===== src/rtl/mult_pkg.sv =====
// mult_pkg
// Shared types and helpers for the sequential shift-add multiplier.
//   mult_state_t : FSM state encoding (IDLE, LOAD, RUN, DONE)
//   cnt_width()  : width of the iteration counter for a given operand width
package mult_pkg;

    typedef enum logic [1:0] {
        IDLE = 2'd0,
        LOAD = 2'd1,
        RUN  = 2'd2,
        DONE = 2'd3
    } mult_state_t;

    // The counter only has to reach WIDTH-1, so $clog2(WIDTH) bits suffice.
    function automatic int cnt_width(input int width);
        return $clog2(width);
    endfunction

endpackage


===== src/rtl/mult_seq_if.sv =====
// mult_seq_if
// Request/result bundle of the sequential multiplier.
//   start, signed_mode, a, b : request side, driven by the master
//   ready, busy, done, m     : status and product, driven by the multiplier
// master = requester, slave = multiplier.
interface mult_seq_if #(
    parameter int WIDTH = 8
);

    logic                   start;
    logic                   signed_mode;
    logic [WIDTH-1:0]       a;
    logic [WIDTH-1:0]       b;
    logic                   ready;
    logic                   busy;
    logic                   done;
    logic [2*WIDTH-1:0]     m;

    modport master (
        output start, signed_mode, a, b,
        input  ready, busy, done, m
    );

    modport slave (
        input  start, signed_mode, a, b,
        output ready, busy, done, m
    );

endinterface


===== src/rtl/mult_negate.sv =====
// mult_negate
// Combinational conditional two's-complement negation.
//   din  : N-bit input value
//   neg  : 1 = output the two's complement of din, 0 = pass din through
//   dout : N-bit result
// The most negative value negates to itself, which read as unsigned is
// exactly its magnitude, so no extra bit is needed for |x|.
module mult_negate #(
    parameter int N = 8
) (
    input  logic [N-1:0] din,
    input  logic         neg,
    output logic [N-1:0] dout
);

    assign dout = neg ? (~din + 1'b1) : din;

endmodule


===== src/rtl/mult_seq.sv =====
// mult_seq
// Sequential shift-add multiplier, WIDTH-bit operands, signed or unsigned per
// operation, fixed WIDTH+2 cycle latency from accepted start to done.
//   clk : clock, rising edge
//   rst : synchronous active-high reset
//   bus : mult_seq_if slave modport
//         start/signed_mode/a/b sampled while ready=1
//         ready = IDLE or DONE, busy = LOAD or RUN
//         done  = one-cycle pulse, m valid from that cycle and held until
//                 the next done
module mult_seq
    import mult_pkg::*;
#(
    parameter int WIDTH = 8
) (
    input  logic       clk,
    input  logic       rst,
    mult_seq_if.slave  bus
);

    localparam int CW = cnt_width(WIDTH);

    localparam logic [1:0] ST_IDLE = IDLE;
    localparam logic [1:0] ST_LOAD = LOAD;
    localparam logic [1:0] ST_RUN  = RUN;
    localparam logic [1:0] ST_DONE = DONE;

    localparam logic [CW-1:0] LAST_CNT = CW'(WIDTH - 1);

    logic [1:0]           state;
    logic [WIDTH-1:0]     a_q;
    logic [WIDTH-1:0]     b_q;
    logic                 sm_q;
    logic [WIDTH-1:0]     mcand;
    logic [WIDTH-1:0]     mplr;
    logic                 neg;
    logic [2*WIDTH:0]     acc;
    logic [2*WIDTH:0]     acc_sum;
    logic [CW-1:0]        cnt;
    logic [2*WIDTH-1:0]   m_q;
    logic [2*WIDTH-1:0]   m_fix;
    logic                 done_q;
    logic [WIDTH-1:0]     a_abs;
    logic [WIDTH-1:0]     b_abs;
    logic                 accept;

    assign accept = bus.start & ((state == ST_IDLE) | (state == ST_DONE));

    // Operands are captured raw at acceptance; magnitudes are formed from the
    // captured copies so later changes on the bus cannot leak into LOAD.
    mult_negate #(.N(WIDTH)) u_abs_a (
        .din  (a_q),
        .neg  (sm_q & a_q[WIDTH-1]),
        .dout (a_abs)
    );

    mult_negate #(.N(WIDTH)) u_abs_b (
        .din  (b_q),
        .neg  (sm_q & b_q[WIDTH-1]),
        .dout (b_abs)
    );

    mult_negate #(.N(2*WIDTH)) u_sign_fix (
        .din  (acc[2*WIDTH-1:0]),
        .neg  (neg),
        .dout (m_fix)
    );

    // Conditional add of the multiplicand into the upper W+1 bits. The
    // accumulator stays below 2^(2W) after every shift, so the upper part
    // never overflows its W+1 bits.
    always_comb begin
        acc_sum = acc;
        if (mplr[0]) begin
            acc_sum[2*WIDTH:WIDTH] = acc[2*WIDTH:WIDTH] + {1'b0, mcand};
        end
    end

    // done and m are registered on the edge that leaves DONE, giving the
    // WIDTH+2 cycle latency; a start seen in DONE goes straight to LOAD.
    always_ff @(posedge clk) begin
        if (rst) begin
            state  <= ST_IDLE;
            a_q    <= '0;
            b_q    <= '0;
            sm_q   <= 1'b0;
            mcand  <= '0;
            mplr   <= '0;
            neg    <= 1'b0;
            acc    <= '0;
            cnt    <= '0;
            m_q    <= '0;
            done_q <= 1'b0;
        end else begin
            done_q <= 1'b0;
            if (accept) begin
                a_q  <= bus.a;
                b_q  <= bus.b;
                sm_q <= bus.signed_mode;
            end
            case (state)
                ST_IDLE: begin
                    if (accept) begin
                        state <= ST_LOAD;
                    end
                end
                ST_LOAD: begin
                    mcand <= a_abs;
                    mplr  <= b_abs;
                    neg   <= sm_q & (a_q[WIDTH-1] ^ b_q[WIDTH-1]);
                    acc   <= '0;
                    cnt   <= '0;
                    state <= ST_RUN;
                end
                ST_RUN: begin
                    acc  <= acc_sum >> 1;
                    mplr <= mplr >> 1;
                    cnt  <= cnt + 1'b1;
                    if (cnt == LAST_CNT) begin
                        state <= ST_DONE;
                    end
                end
                ST_DONE: begin
                    m_q    <= m_fix;
                    done_q <= 1'b1;
                    state  <= accept ? ST_LOAD : ST_IDLE;
                end
                default: begin
                    state <= ST_IDLE;
                end
            endcase
        end
    end

    assign bus.ready = (state == ST_IDLE) | (state == ST_DONE);
    assign bus.busy  = (state == ST_LOAD) | (state == ST_RUN);
    assign bus.done  = done_q;
    assign bus.m     = m_q;

endmodule


===== src/flat_wrapper.sv =====
// flat-port wrapper written by rule: the top's interface ports become plain ports
module mult_seq_flat import mult_pkg::*;
#(
    parameter int WIDTH = 8
)
  (clk, rst, bus_start, bus_signed_mode, bus_a, bus_b, bus_ready, bus_busy, bus_done, bus_m);
  mult_seq_if #(.WIDTH(WIDTH)) bus_i ();
  input  logic clk;
  input  logic rst;
  input wire logic [$bits(bus_i.start)-1:0] bus_start;
  input wire logic [$bits(bus_i.signed_mode)-1:0] bus_signed_mode;
  input wire logic [$bits(bus_i.a)-1:0] bus_a;
  input wire logic [$bits(bus_i.b)-1:0] bus_b;
  output wire logic [$bits(bus_i.ready)-1:0] bus_ready;
  output wire logic [$bits(bus_i.busy)-1:0] bus_busy;
  output wire logic [$bits(bus_i.done)-1:0] bus_done;
  output wire logic [$bits(bus_i.m)-1:0] bus_m;
  assign bus_i.start = bus_start;
  assign bus_i.signed_mode = bus_signed_mode;
  assign bus_i.a = bus_a;
  assign bus_i.b = bus_b;
  assign bus_ready = bus_i.ready;
  assign bus_busy = bus_i.busy;
  assign bus_done = bus_i.done;
  assign bus_m = bus_i.m;
  mult_seq #(.WIDTH(WIDTH)) u_core (.clk(clk), .rst(rst), .bus(bus_i));
endmodule

===== config.mk =====
export PLATFORM = asap7
export DESIGN_NAME = mult_seq_flat
export DESIGN_NICKNAME = d
export VERILOG_FILES = /design/src/rtl/mult_pkg.sv /design/src/rtl/mult_seq_if.sv /design/src/rtl/mult_negate.sv /design/src/rtl/mult_seq.sv /design/src/flat_wrapper.sv
export SDC_FILE = /design/constraint.sdc
export NUM_CORES = 1
export LEC_CHECK = 0
export ABC_AREA = 1
export BUFFER_PORTS_ARGS = -buffer_cell BUFx2_ASAP7_75t_R
export CORE_ASPECT_RATIO = 1.1
export CORE_MARGIN = 1
export CORE_UTILIZATION = 48
export CORNER = WC
export CTS_CLUSTER_SIZE = 25
export DETAILED_ROUTE_END_ITERATION = 10
export MAX_ROUTING_LAYER = M5
export PLACE_DENSITY = 0.68
export SYNTH_ARGS = -nofsm -noshare
export SYNTH_HDL_FRONTEND = slang
export SYNTH_SLANG_ARGS = --single-unit

===== constraint.sdc =====
# times in ps, capacitances in fF
create_clock -name clk -period 460 [get_ports clk]
set_input_delay 0 -clock clk [delete_from_list [all_inputs] [get_ports clk]]
set_output_delay 0 -clock clk [all_outputs]
set_load 0.5 [all_outputs]

==> results of run 1 <==
==> state kept, by name, summed over array words and instances (netlist names) <==
| signal | count |
|---|---|
| u_core.sm_q | 1 |
| u_core.mcand | 8 |
| u_core.neg | 1 |
| u_core.mplr | 8 |
| u_core.a_q | 8 |
| u_core.acc | 16 |
| u_core.cnt | 3 |
| u_core.bus.done | 1 |
| u_core.state | 2 |
| u_core.b_q | 8 |
| u_core.bus.m | 16 |
==> per-stage QoR <==
stage	total power, W	hold WS [ps]	cell area, um2	setup WS [ps]	util, %
2_1_floorplan	0.000212	13.2	61.6	83.2	-
4_1_cts	0.000329	2.78	68.8	10.9	55.2
3_3_place_gp	0.000216	64.1	64.6	54.9	51.7
3_5_place_dp	0.000216	64.4	64.6	46.4	51.7
5_1_grt	0.000338	0.191	69.1	10.7	55.3
6_report	0.000327	3.87	69.1	37.9	55.3
==> cell families (layout without fill, tap and decap cells) <==
kind of cell	after synthesis	in the layout	synth area share [%]
AOI/OAI and AO/OA	162	162	28.2
and+or+nand+nor	127	127	19.2
buffers and inverters	110	169	10.4
xor gates and xnor gates	30	30	7.83
adders and majority gates	1	1	0.331
DFF	72	72	34.1
==> placed cells by master, fill, tap and decap left out, types with 7 or more instances in the layout <==
cell	instances
AND3x1	7
BUFx2	77
OA21x2	29
AO22x1	7
BUFx4	9
AOI21x1	30
DFFHQNx1	72
INVx1	65
OAI21x1	23
AND2x2	30
NAND2x1	34
XOR2x2	25
AO21x1	49
OA211x2	15
NOR2x1	36
==> how the worst max path moves through the flow <==
stage	startpoint	endpoint	slack, ps	depth (start not counted)
5_1_grt	u_core.state[0]	bus_busy	11	6
3_5_place_dp	u_core.state[1]	u_core.cnt[1]	46	7
2_1_floorplan	u_core.state[1]	u_core.mcand[2]	83	6
3_3_place_gp	u_core.state[1]	u_core.cnt[1]	55	7
4_1_cts	u_core.state[0]	bus_busy	11	6
6_report	u_core.state[0]	bus_busy	38	6
==> critical path, stage by stage (launching register included) <==
cell	delay, ps
DFFHQNx1	106
INVx2	33
NOR2x2	25
NOR2x2	19
BUFx3	63
INVx3	42
BUFx2	40
==> power by group through the flow <==
stage | registers (W) | logic [W] | clock network, W
2_1_floorplan | 0.000166 | 0.0000458 | 0
3_3_place_gp | 0.000167 | 0.0000489 | 0
3_5_place_dp | 0.000167 | 0.0000493 | 0
4_1_cts | 0.000161 | 0.0000530 | 0.000115
5_1_grt | 0.000161 | 0.0000565 | 0.000120
6_report | 0.000161 | 0.0000531 | 0.000113
==> final cells by class <==
class | count | area [um2]
Fill cell | 659 | 55.7
Multi-Input combinational cell | 320 | 34.2
Sequential cell | 72 | 21.0
Timing Repair Buffer | 81 | 5.96
Inverter | 72 | 3.30
Tap cell | 86 | 2.51
Clock buffer | 12 | 1.68
Clock inverter | 4 | 0.379
==> layer usage <==
| layer | wire length, um | track usage [%] | up-vias |
|---|---|---|---|
| M7 | 0 | - | - |
| M6 | 0 | - | 0 |
| M5 | 14 | 1.86 | 0 |
| M4 | 56 | 2.24 | 17 |
| M3 | 463 | 14.1 | 108 |
| M2 | 387 | 15.3 | 2085 |
| M1 | - | - | 1715 |
==> what timing repair did <==
| action | in CTS | in global routing |
|---|---|---|
| endpoints found under the setup margin | 1 | 1 |
| gates resized for setup | 0 | 1 |
| setup buffers | 2 | 2 |
| hold endpoints to repair | 17 | 1 |
| hold buffers | 28 | 1 |
==> impl_results.md, run 1 <==
- Drt drc: 0
- Share of cells above drive strength 1: 38.9%
- YS warnings: 1
- Max Freq: 2370 MHz
- Reg2reg start: u_core.acc[8]
- Max VDD drop: 3.06 mV
- Hold path cells: 3
- Top_reg_cell synth: DFFHQNx1
- Final antenna diode count: 0
- Synth Instances: 502
- Pre-antenna DRT Iters: 4
- Sum Neg Setup Slack: 0 ps
- Req. time, crit path: 460 ps
- Yosys reg bits: 72
- Synth top area share: 34.1%
- GRT Residual Overflow: 0
- Clk sinks: 72
- Placed insts: 598
- Unrepaired setup endpoints after global routing: no
- Vias: 3925
- WHS Endpoint: u_core.state[0]
- Drt total wl: 921 um
- Sequential fraction of the synthesis area: 34.1%
- First-pass GRT wire length: 1630 um
- Skew final: 6.66 ps
- Switch share: 26.8%
- CP Data Arrival Time: 422 ps
- Setup crit start kind: flop
- Final Critical Period: 422 ps
- Reg-to-reg endpoint: u_core.acc[13]
- Number of global-route vias before repair: 3882
- Hold crit path type: in -> reg
- CTS tree: done
- HP Start: bus_start
- Root buffer cell: BUFx4
- Antenna Violating Nets Remaining: 0
- P_leak: 928 nW
- Internal power: 0.000239 W
- Row Count: 43
- Reg power frac: 49.1%
- Max clock buf depth: 2
- Most instantiated library cell after synthesis: DFFHQNx1
- Post-Syn Area per Cell: 0.123 um2
- Global-route usage over all layers: 8.96%
- Post-synth ARST share: 0%
- P_sw: 0.0000878 W
- Initial Util: 49.4%
- Syn nets: 523
- Finished Layout Cells: 647
- Netlist cell types: 35
- CP Max Fanout: 21
- Fin. max-slew vios: 0
- Fin crit share: 91.8%
- Layout area overhead: 12.1%
- Core area: 125 um2
- CP Capture Type: output pin
- Gp weighted congestion: 0.582
- Largest area contributor in the netlist: DFFHQNx1
- Worst R2R Setup Slack: 56 ps
- Worst-Margin Slew: 164 ps
- Cell area after synthesis: 61.6 um2
- Total of max-cap violations: 0
- CP Class: reg -> out
- Top Ports: 39
- Die width: 12.8 um
- Initial drt markers: 60
- Clock share of power: 34.6%
- Combinational cell fraction of total power: 16.2%
- Pwr Density: 4740 nW/um2
- Slew headroom: 48.6%
- Die height: 13.9 um
- Port-buffer cells: 38
- Post-synth top cells: DFFHQNx1 (72), INVx1 (66), AO21x1 (49)
- Final-report setup violation count: 0
- Largest net degree at the start of global routing: 36
- Synth top area cells: DFFHQNx1 (34%), AO21x1 (7.0%), XOR2x2 (6.5%), AOI21x1 (5.7%), NOR2x1 (5.1%)
- Nets@finish: 577
- H-tree depth: 3
- Hold Fails Final Rpt: 0
- Status: complete, no violations
- Die area: 178 um2
- DR WL/cell: 1.42 um
- Number of cells on the worst reg-to-reg path: 9
- Clk Latency, worst-skew pair: 92 ps
- Total CTS buffers: 9
- Via/cell ratio: 6.07
- Clock transition at path regs: 37 ps
- Post-DP HPWL: 694 um
(Power assumes the default switching activity.)
==> run 2, diff against run 1 <==
PLACE_DENSITY = unset   (was 0.68)
PLACE_DENSITY_LB_ADDON = 0.3   (was unset)
==> impl_results.md, run 2 (synthesis gave the netlist of run 1 again) <==
- Status: complete, no violations
- Fin. max-slew vios: 0 (unchanged)
- CP Data Arrival Time: 431 ps (+9 ps)
- Pre-antenna DRT Iters: 4 (unchanged)
- Total CTS buffers: 9 (unchanged)
- Internal power: 0.000261 W (+9.5%)
- Reg2reg start: u_core.acc[8]
- Sum Neg Setup Slack: 0 ps (unchanged)
- Max VDD drop: 2.89 mV (-5.5%)
- Clk sinks: 72 (unchanged)
- P_leak: 940 nW (+1.3%)
- Number of cells on the worst reg-to-reg path: 9 (unchanged)
- Clock share of power: 39.0% (+4.4 points)
- Commonest non-fill, non-tap cell in the layout: BUFx2
- Vias: 3941 (+0.41%)
- Hold Fails Final Rpt: 0 (unchanged)
- Nets@finish: 578 (+0.17%)
- Reg power frac: 45.9% (-3.2 points)
- Worst R2R Setup Slack: 53 ps (-3 ps)
- Worst hold slack: 5.44 ps (+1.57 ps)
- Antenna Violating Nets Remaining: 0 (unchanged)
- Most frequent cells in the layout: BUFx2 (79), DFFHQNx1 (72), INVx1 (65), AO21x1 (49), NOR2x1 (36)
- Skew final: 6.40 ps (-0.259 ps)
- M4 WL post-DR: 66 um (+18%)
- Pwr Density: 5040 nW/um2 (+6.3%)
- Unrepaired setup endpoints after global routing: no
- Global-route usage over all layers: 9.01% (+0.051 points)
- Reg-to-reg endpoint: u_core.acc[13]
- Gates resized, CTS repair: 0 (unchanged)
- P_sw: 0.0000885 W (+0.79%)
- Max Freq: 2320 MHz (-2.1%)
- CP Capture Type: output pin
- H-tree depth: 3 (unchanged)
- Total of max-cap violations: 0 (unchanged)
- Initial drt markers: 52 (-13%)
- Finished Layout Cells: 648 (+0.15%)
- Req. time, crit path: 460 ps (about the same)
- Die area: 178 um2 (unchanged)
- Gp weighted congestion: 0.572 (-1.7%)
- Largest net degree at the start of global routing: 36 (unchanged)
- Hold crit path type: in -> reg
- CP Class: reg -> out
- Share of cells above drive strength 1: 39.0% (+0.11 points)
- M3 routed wirelength: 477 um (+3.0%)
- Max clock buf depth: 2 (unchanged)
- CP Max Fanout: 21 (unchanged)
- CTS tree: done
- Via/cell ratio: 6.08 (+0.25%)
- Combinational cell fraction of total power: 15.1% (-1.1 points)
- Drt total wl: 948 um (+2.9%)
- Switch share: 25.2% (-1.6 points)
- Clk Latency, worst-skew pair: 93 ps (about the same)
- Placed insts: 599 (+0.17%)
- Slew headroom: 48.6% (about the same)
- Port-buffer cells: 38 (unchanged)
- Crit path capture: bus_busy
- Setup crit start: u_core.state[0]
- DR WL/cell: 1.46 um (+2.8%)
- Row Count: 43 (unchanged)
- Worst-Margin Slew: 164 ps (+0.0316 ps)
- Fin crit share: 93.8% (+2.0 points)
- Die height: 13.9 um (unchanged)
- Wl on M2: 387 um (unchanged)
- Top Ports: 39 (unchanged)
- GRT Residual Overflow: 0 (unchanged)
- Layout area overhead: 12.9%
- Number of global-route vias before repair: 3802 (-2.1%)
- Final-report setup violation count: 0 (unchanged)
- Final Critical Period: 431 ps (+9.24 ps)
- First-pass GRT wire length: 1630 um (-0.55%)
- Die width: 12.8 um (unchanged)
- Final antenna diode count: 0 (unchanged)
- Setup crit start kind: flop
- Drt drc: 0 (unchanged)
- Core area: 125 um2 (unchanged)
- Root buffer cell: BUFx4
- Initial Util: 49.4% (unchanged)
- Clock transition at path regs: 36 ps (about the same)
- Post-DP HPWL: 697 um (+0.49%)
## run 2: cell count changes in the layout (fill, tap and decap cells not counted)
cell	before	now
INVx2	5	6
BUFx10	1	2
INVx6	0	2
BUFx2	77	79
INVx5	3	0
BUFx3	4	3
BUFx24	1	2
INVx3	2	0
## run 2: per-stage QoR
| step | power [W] | setup WS [ps] | utilization [%] | area, um2 |
|---|---|---|---|---|
| after floorplan | 0.000212 | 83.2 | - | 61.6 |
| after global routing | 0.000361 | 3.68 | 55.8 | 69.6 |
| after global placement | 0.000216 | 53.6 | 51.8 | 64.6 |
| after CTS | 0.000352 | 14.4 | 55.6 | 69.4 |
| final | 0.000351 | 28.7 | 55.8 | 69.6 |
| after detailed placement | 0.000216 | 44.9 | 51.8 | 64.6 |
## run 2: cell type report
| type | instances | area [um2] |
|---|---|---|
| clock buffer | 14 | 2.32 |
| clock inverter | 2 | 0.233 |
| fill | 665 | 55.2 |
| inverter | 72 | 3.28 |
| multi-input combinational | 320 | 34.2 |
| sequential | 72 | 21.0 |
| tap | 86 | 2.51 |
| timing repair buffer | 82 | 6.02 |
## run 2: worst min-delay path by stage
stage	slack (ps)	startpoint	depth (start not counted)	end
finish	5	bus_b[6]	5	u_core.b_q[6]
floorplan	13	rst	2	u_core.bus.m[10]
detailed placement	64	bus_a[2]	3	u_core.a_q[2]
CTS	2	bus_b[7]	5	u_core.b_q[7]
global placement	64	bus_b[2]	3	u_core.b_q[2]
global route	2	bus_b[6]	5	u_core.b_q[6]
## run 2: worst max-delay path, cell delays in order (launching register included)
cell and delay [ps]:
DFFHQNx1 106, INVx2 33, NOR2x2 25, NOR2x2 19, BUFx3 62, INVx2 49
BUFx2 42
## run 2: power groups by stage
stage / registers (W) / clock network, W / logic [W]
floorplan: 0.000166 / 0 / 0.0000458
global placement: 0.000167 / 0 / 0.0000485
detailed placement: 0.000167 / 0 / 0.0000490
CTS: 0.000161 / 0.000138 / 0.0000527
global route: 0.000161 / 0.000143 / 0.0000561
finish: 0.000161 / 0.000137 / 0.0000529
## run 2: what timing repair did
item,in CTS,in global routing
endpoints found under the hold margin,17,2
hold buffers,28,2
setup buffers,2,1
endpoints found under the setup margin,1,1
## run 2: layer usage
metal	GRT usage, %	share of wire [%]	up-vias
M5	1.81	1.7	0
M7	-	0	-
M2	15.1	41	2088
M1	-	-	1717
M3	14.3	50	118
M6	-	0	0
M4	2.39	7.0	18
==> run 3, diff against run 2 <==
ABC_AREA = unset   (was 1)
REMOVE_ABC_BUFFERS = 1   (was unset)
==> impl_results.md, run 3 <==
- Die height: 14.1 um (+1.2%)
- Gates resized, CTS repair: 0 (unchanged)
- Antenna Violating Nets Remaining: 0 (unchanged)
- Dpl ws: 46.0 ps (+1.14 ps)
- Commonest non-fill, non-tap cell in the layout: BUFx2
- Synth top area share: 33.1% (-0.97 points)
- Sum Neg Setup Slack: 0 ps (unchanged)
- Largest area contributor in the netlist: DFFHQNx1
- Status: complete, no violations
- Hold path cells: 4 (-1)
- Clk Latency, worst-skew pair: 92 ps (about the same)
- Post-DP HPWL: 705 um (+1.2%)
- Number of global-route vias before repair: 3928 (+3.3%)
- Final-report setup violation count: 0 (unchanged)
- Top_reg_cell synth: DFFHQNx1
- Worst-Margin Slew: 195 ps (+30.9 ps)
- Pre-antenna DRT Iters: 4 (unchanged)
- Placed insts: 576 (-3.8%)
- Most instantiated library cell after synthesis: DFFHQNx1
- Cell area after synthesis: 63.4 um2 (+2.9%)
- Share of cells above drive strength 1: 46.5% (+7.5 points)
- Top Ports: 39 (unchanged)
- H-tree depth: 3 (unchanged)
- Pwr Density: 4980 nW/um2 (-1.1%)
- Root buffer cell: BUFx4
- M4 WL post-DR: 77 um (+17%)
- Netlist cell types: 37 (+5.7%)
- Unrepaired setup endpoints after global routing: no
- Die area: 182 um2 (+2.5%)
- Nets@finish: 556 (-3.8%)
- Register area: 21.0 um2 (unchanged)
- CP Class: reg -> reg
- Setup crit start kind: flop
- Drt total wl: 1010 um (+6.0%)
- Post-CTS Setup Inserts: 0 (-2)
- Global-route usage over all layers: 9.29% (+0.28 points)
- Area of the multi-input gates: 35.1 um2 (+2.6%)
- Initial drt markers: 98 (+88%)
- Via/cell ratio: 6.62 (+8.9%)
- DR WL/cell: 1.60 um (+9.4%)
- CTS tree: done
- Yosys reg bits: 72 (unchanged)
- Hold Fails Final Rpt: 0 (unchanged)
- Number of cells on the worst reg-to-reg path: 8 (-1)
- Fin area: 69.4 um2 (-0.34%)
- Placed inst area: 64.8 um2 (+0.25%)
- Port-buffer cells: 38 (unchanged)
- Core area: 130 um2 (+3.9%)
- Largest net degree at the start of global routing: 41 (+14%)
- Final Critical Period: 427 ps (-4.75 ps)
- # fillers: 669 (+0.60%)
- Max clock buf depth: 2 (unchanged)
- M3 routed wirelength: 515 um (+8.0%)
- Synth Instances: 501 (-0.20%)
- Most frequent cells in the layout: BUFx2 (93), DFFHQNx1 (72), OA211x2 (42), AO21x1 (41), INVx1 (33)
- Final antenna diode count: 0 (unchanged)
- CP Capture Type: flop
- P_leak: 903 nW (-3.9%)
- Finished Layout Cells: 628 (-3.1%)
- Skew final: 6.48 ps (+0.0774 ps)
- Sequential fraction of the synthesis area: 33.1% (-0.97 points)
- Slew headroom: 39.0% (-9.7 points)
- Final setup margin: 33.4 ps (+4.75 ps)
- Synth top area cells: DFFHQNx1 (33%), OA211x2 (7.7%), BUFx2 (6.2%), AO21x1 (5.7%), NAND2x1 (4.0%)
- Hold buffers post-CTS: 35 (+25%)
- Fin. max-slew vios: 0 (unchanged)
- Clk sinks: 72 (unchanged)
- Layout area overhead: 9.36%
- Total of max-cap violations: 0 (unchanged)
- CP Max Fanout: 35 (+67%)
- Req. time, crit path: 545 ps (+85 ps)
- Max Freq: 2340 MHz (+1.1%)
- YS warnings: 1 (unchanged)
- Wl on M2: 398 um (+2.8%)
- Row Count: 44 (+2.3%)
- Drt drc: 0 (unchanged)
- Gp weighted congestion: 0.614 (+7.3%)
- Max VDD drop: 3.57 mV (+24%)
- Initial Util: 48.9% (-0.44 points)
- Post-synth top cells: DFFHQNx1 (72), BUFx2 (54), OA211x2 (42)
- GRT Residual Overflow: 0 (unchanged)
- Total CTS buffers: 9 (unchanged)
- Clock transition at path regs: 34 ps (-2 ps)
- CP Data Arrival Time: 512 ps (+80 ps)
- Die width: 13.0 um (+1.2%)
- Fin crit share: 92.7% (-1.0 points)
- Post-synth ARST share: 0% (unchanged)
- First-pass GRT wire length: 1710 um (+5.1%)
- Post-Syn Area per Cell: 0.127 um2 (+3.1%)
- Vias: 4158 (+5.5%)
- Hold crit path type: in -> reg
[run 3: cell type report]
| cell class | count | share of cell area (%) |
|---|---|---|
| clock buffer | 16 | 2.82 |
| inverter | 37 | 2.46 |
| multi-input combinational | 320 | 50.6 |
| sequential | 72 | 30.3 |
| tap | 88 | 3.70 |
| timing repair buffer | 95 | 10.1 |
[run 3: stage by stage]
step | power (W) | utilization (%) | hold WS (ps)
after detailed placement | 0.000239 | 50.0 | 56.0
after CTS | 0.000347 | 53.5 | 3.98
after global routing | 0.000357 | 53.5 | 0.711
after floorplan | 0.000226 | - | -8.68
final | 0.000346 | 53.5 | 7.87
after global placement | 0.000239 | 50.0 | 55.7
[run 3: logic make-up after synthesis]
family / after synthesis / synth area share [%]
fa+ha+maj: 5 / 1.15
xor+xnor: 29 / 7.33
flops: 72 / 33.1
compound gates: 148 / 26.5
simple gates: 138 / 20.4
buf+inv: 109 / 11.5
[run 3: routing by layer]
metal	vias up	share of wire, %	global-route usage [%]
M5	0	1.4	1.33
M3	138	51	14.8
M2	2245	40	15.4
M1	1754	-	-
M4	21	7.7	3.13
M6	0	0	-
M7	-	0	-
[run 3: worst paths after layout]
path,to,slack [ps],from
setup / recovery,u_core.b_q[3],33,u_core.state[0]
hold / removal,u_core.a_q[0],8,bus_a[0]
setup reg to reg,u_core.b_q[3],33,u_core.state[0]
hold reg to reg,u_core.bus.m[15],95,u_core.bus.m[15]
[run 3: power by group]
group / internal, W / switching, W / leakage (nW)
sequential: 0.000157 / 0.0000108 / 190
combinational: 0.0000369 / 0.0000323 / 679
clock: 0.0000596 / 0.0000482 / 34.2
[run 3: worst max-delay path, stage by stage (launching register included)]
cell and delay (ps):
DFFHQNx1 96, BUFx3 58, NAND2x2 25, NAND2x2 45, INVx4 27, NAND2x2 21, BUFx6f 49, NAND2x1 22
OA211x2 56
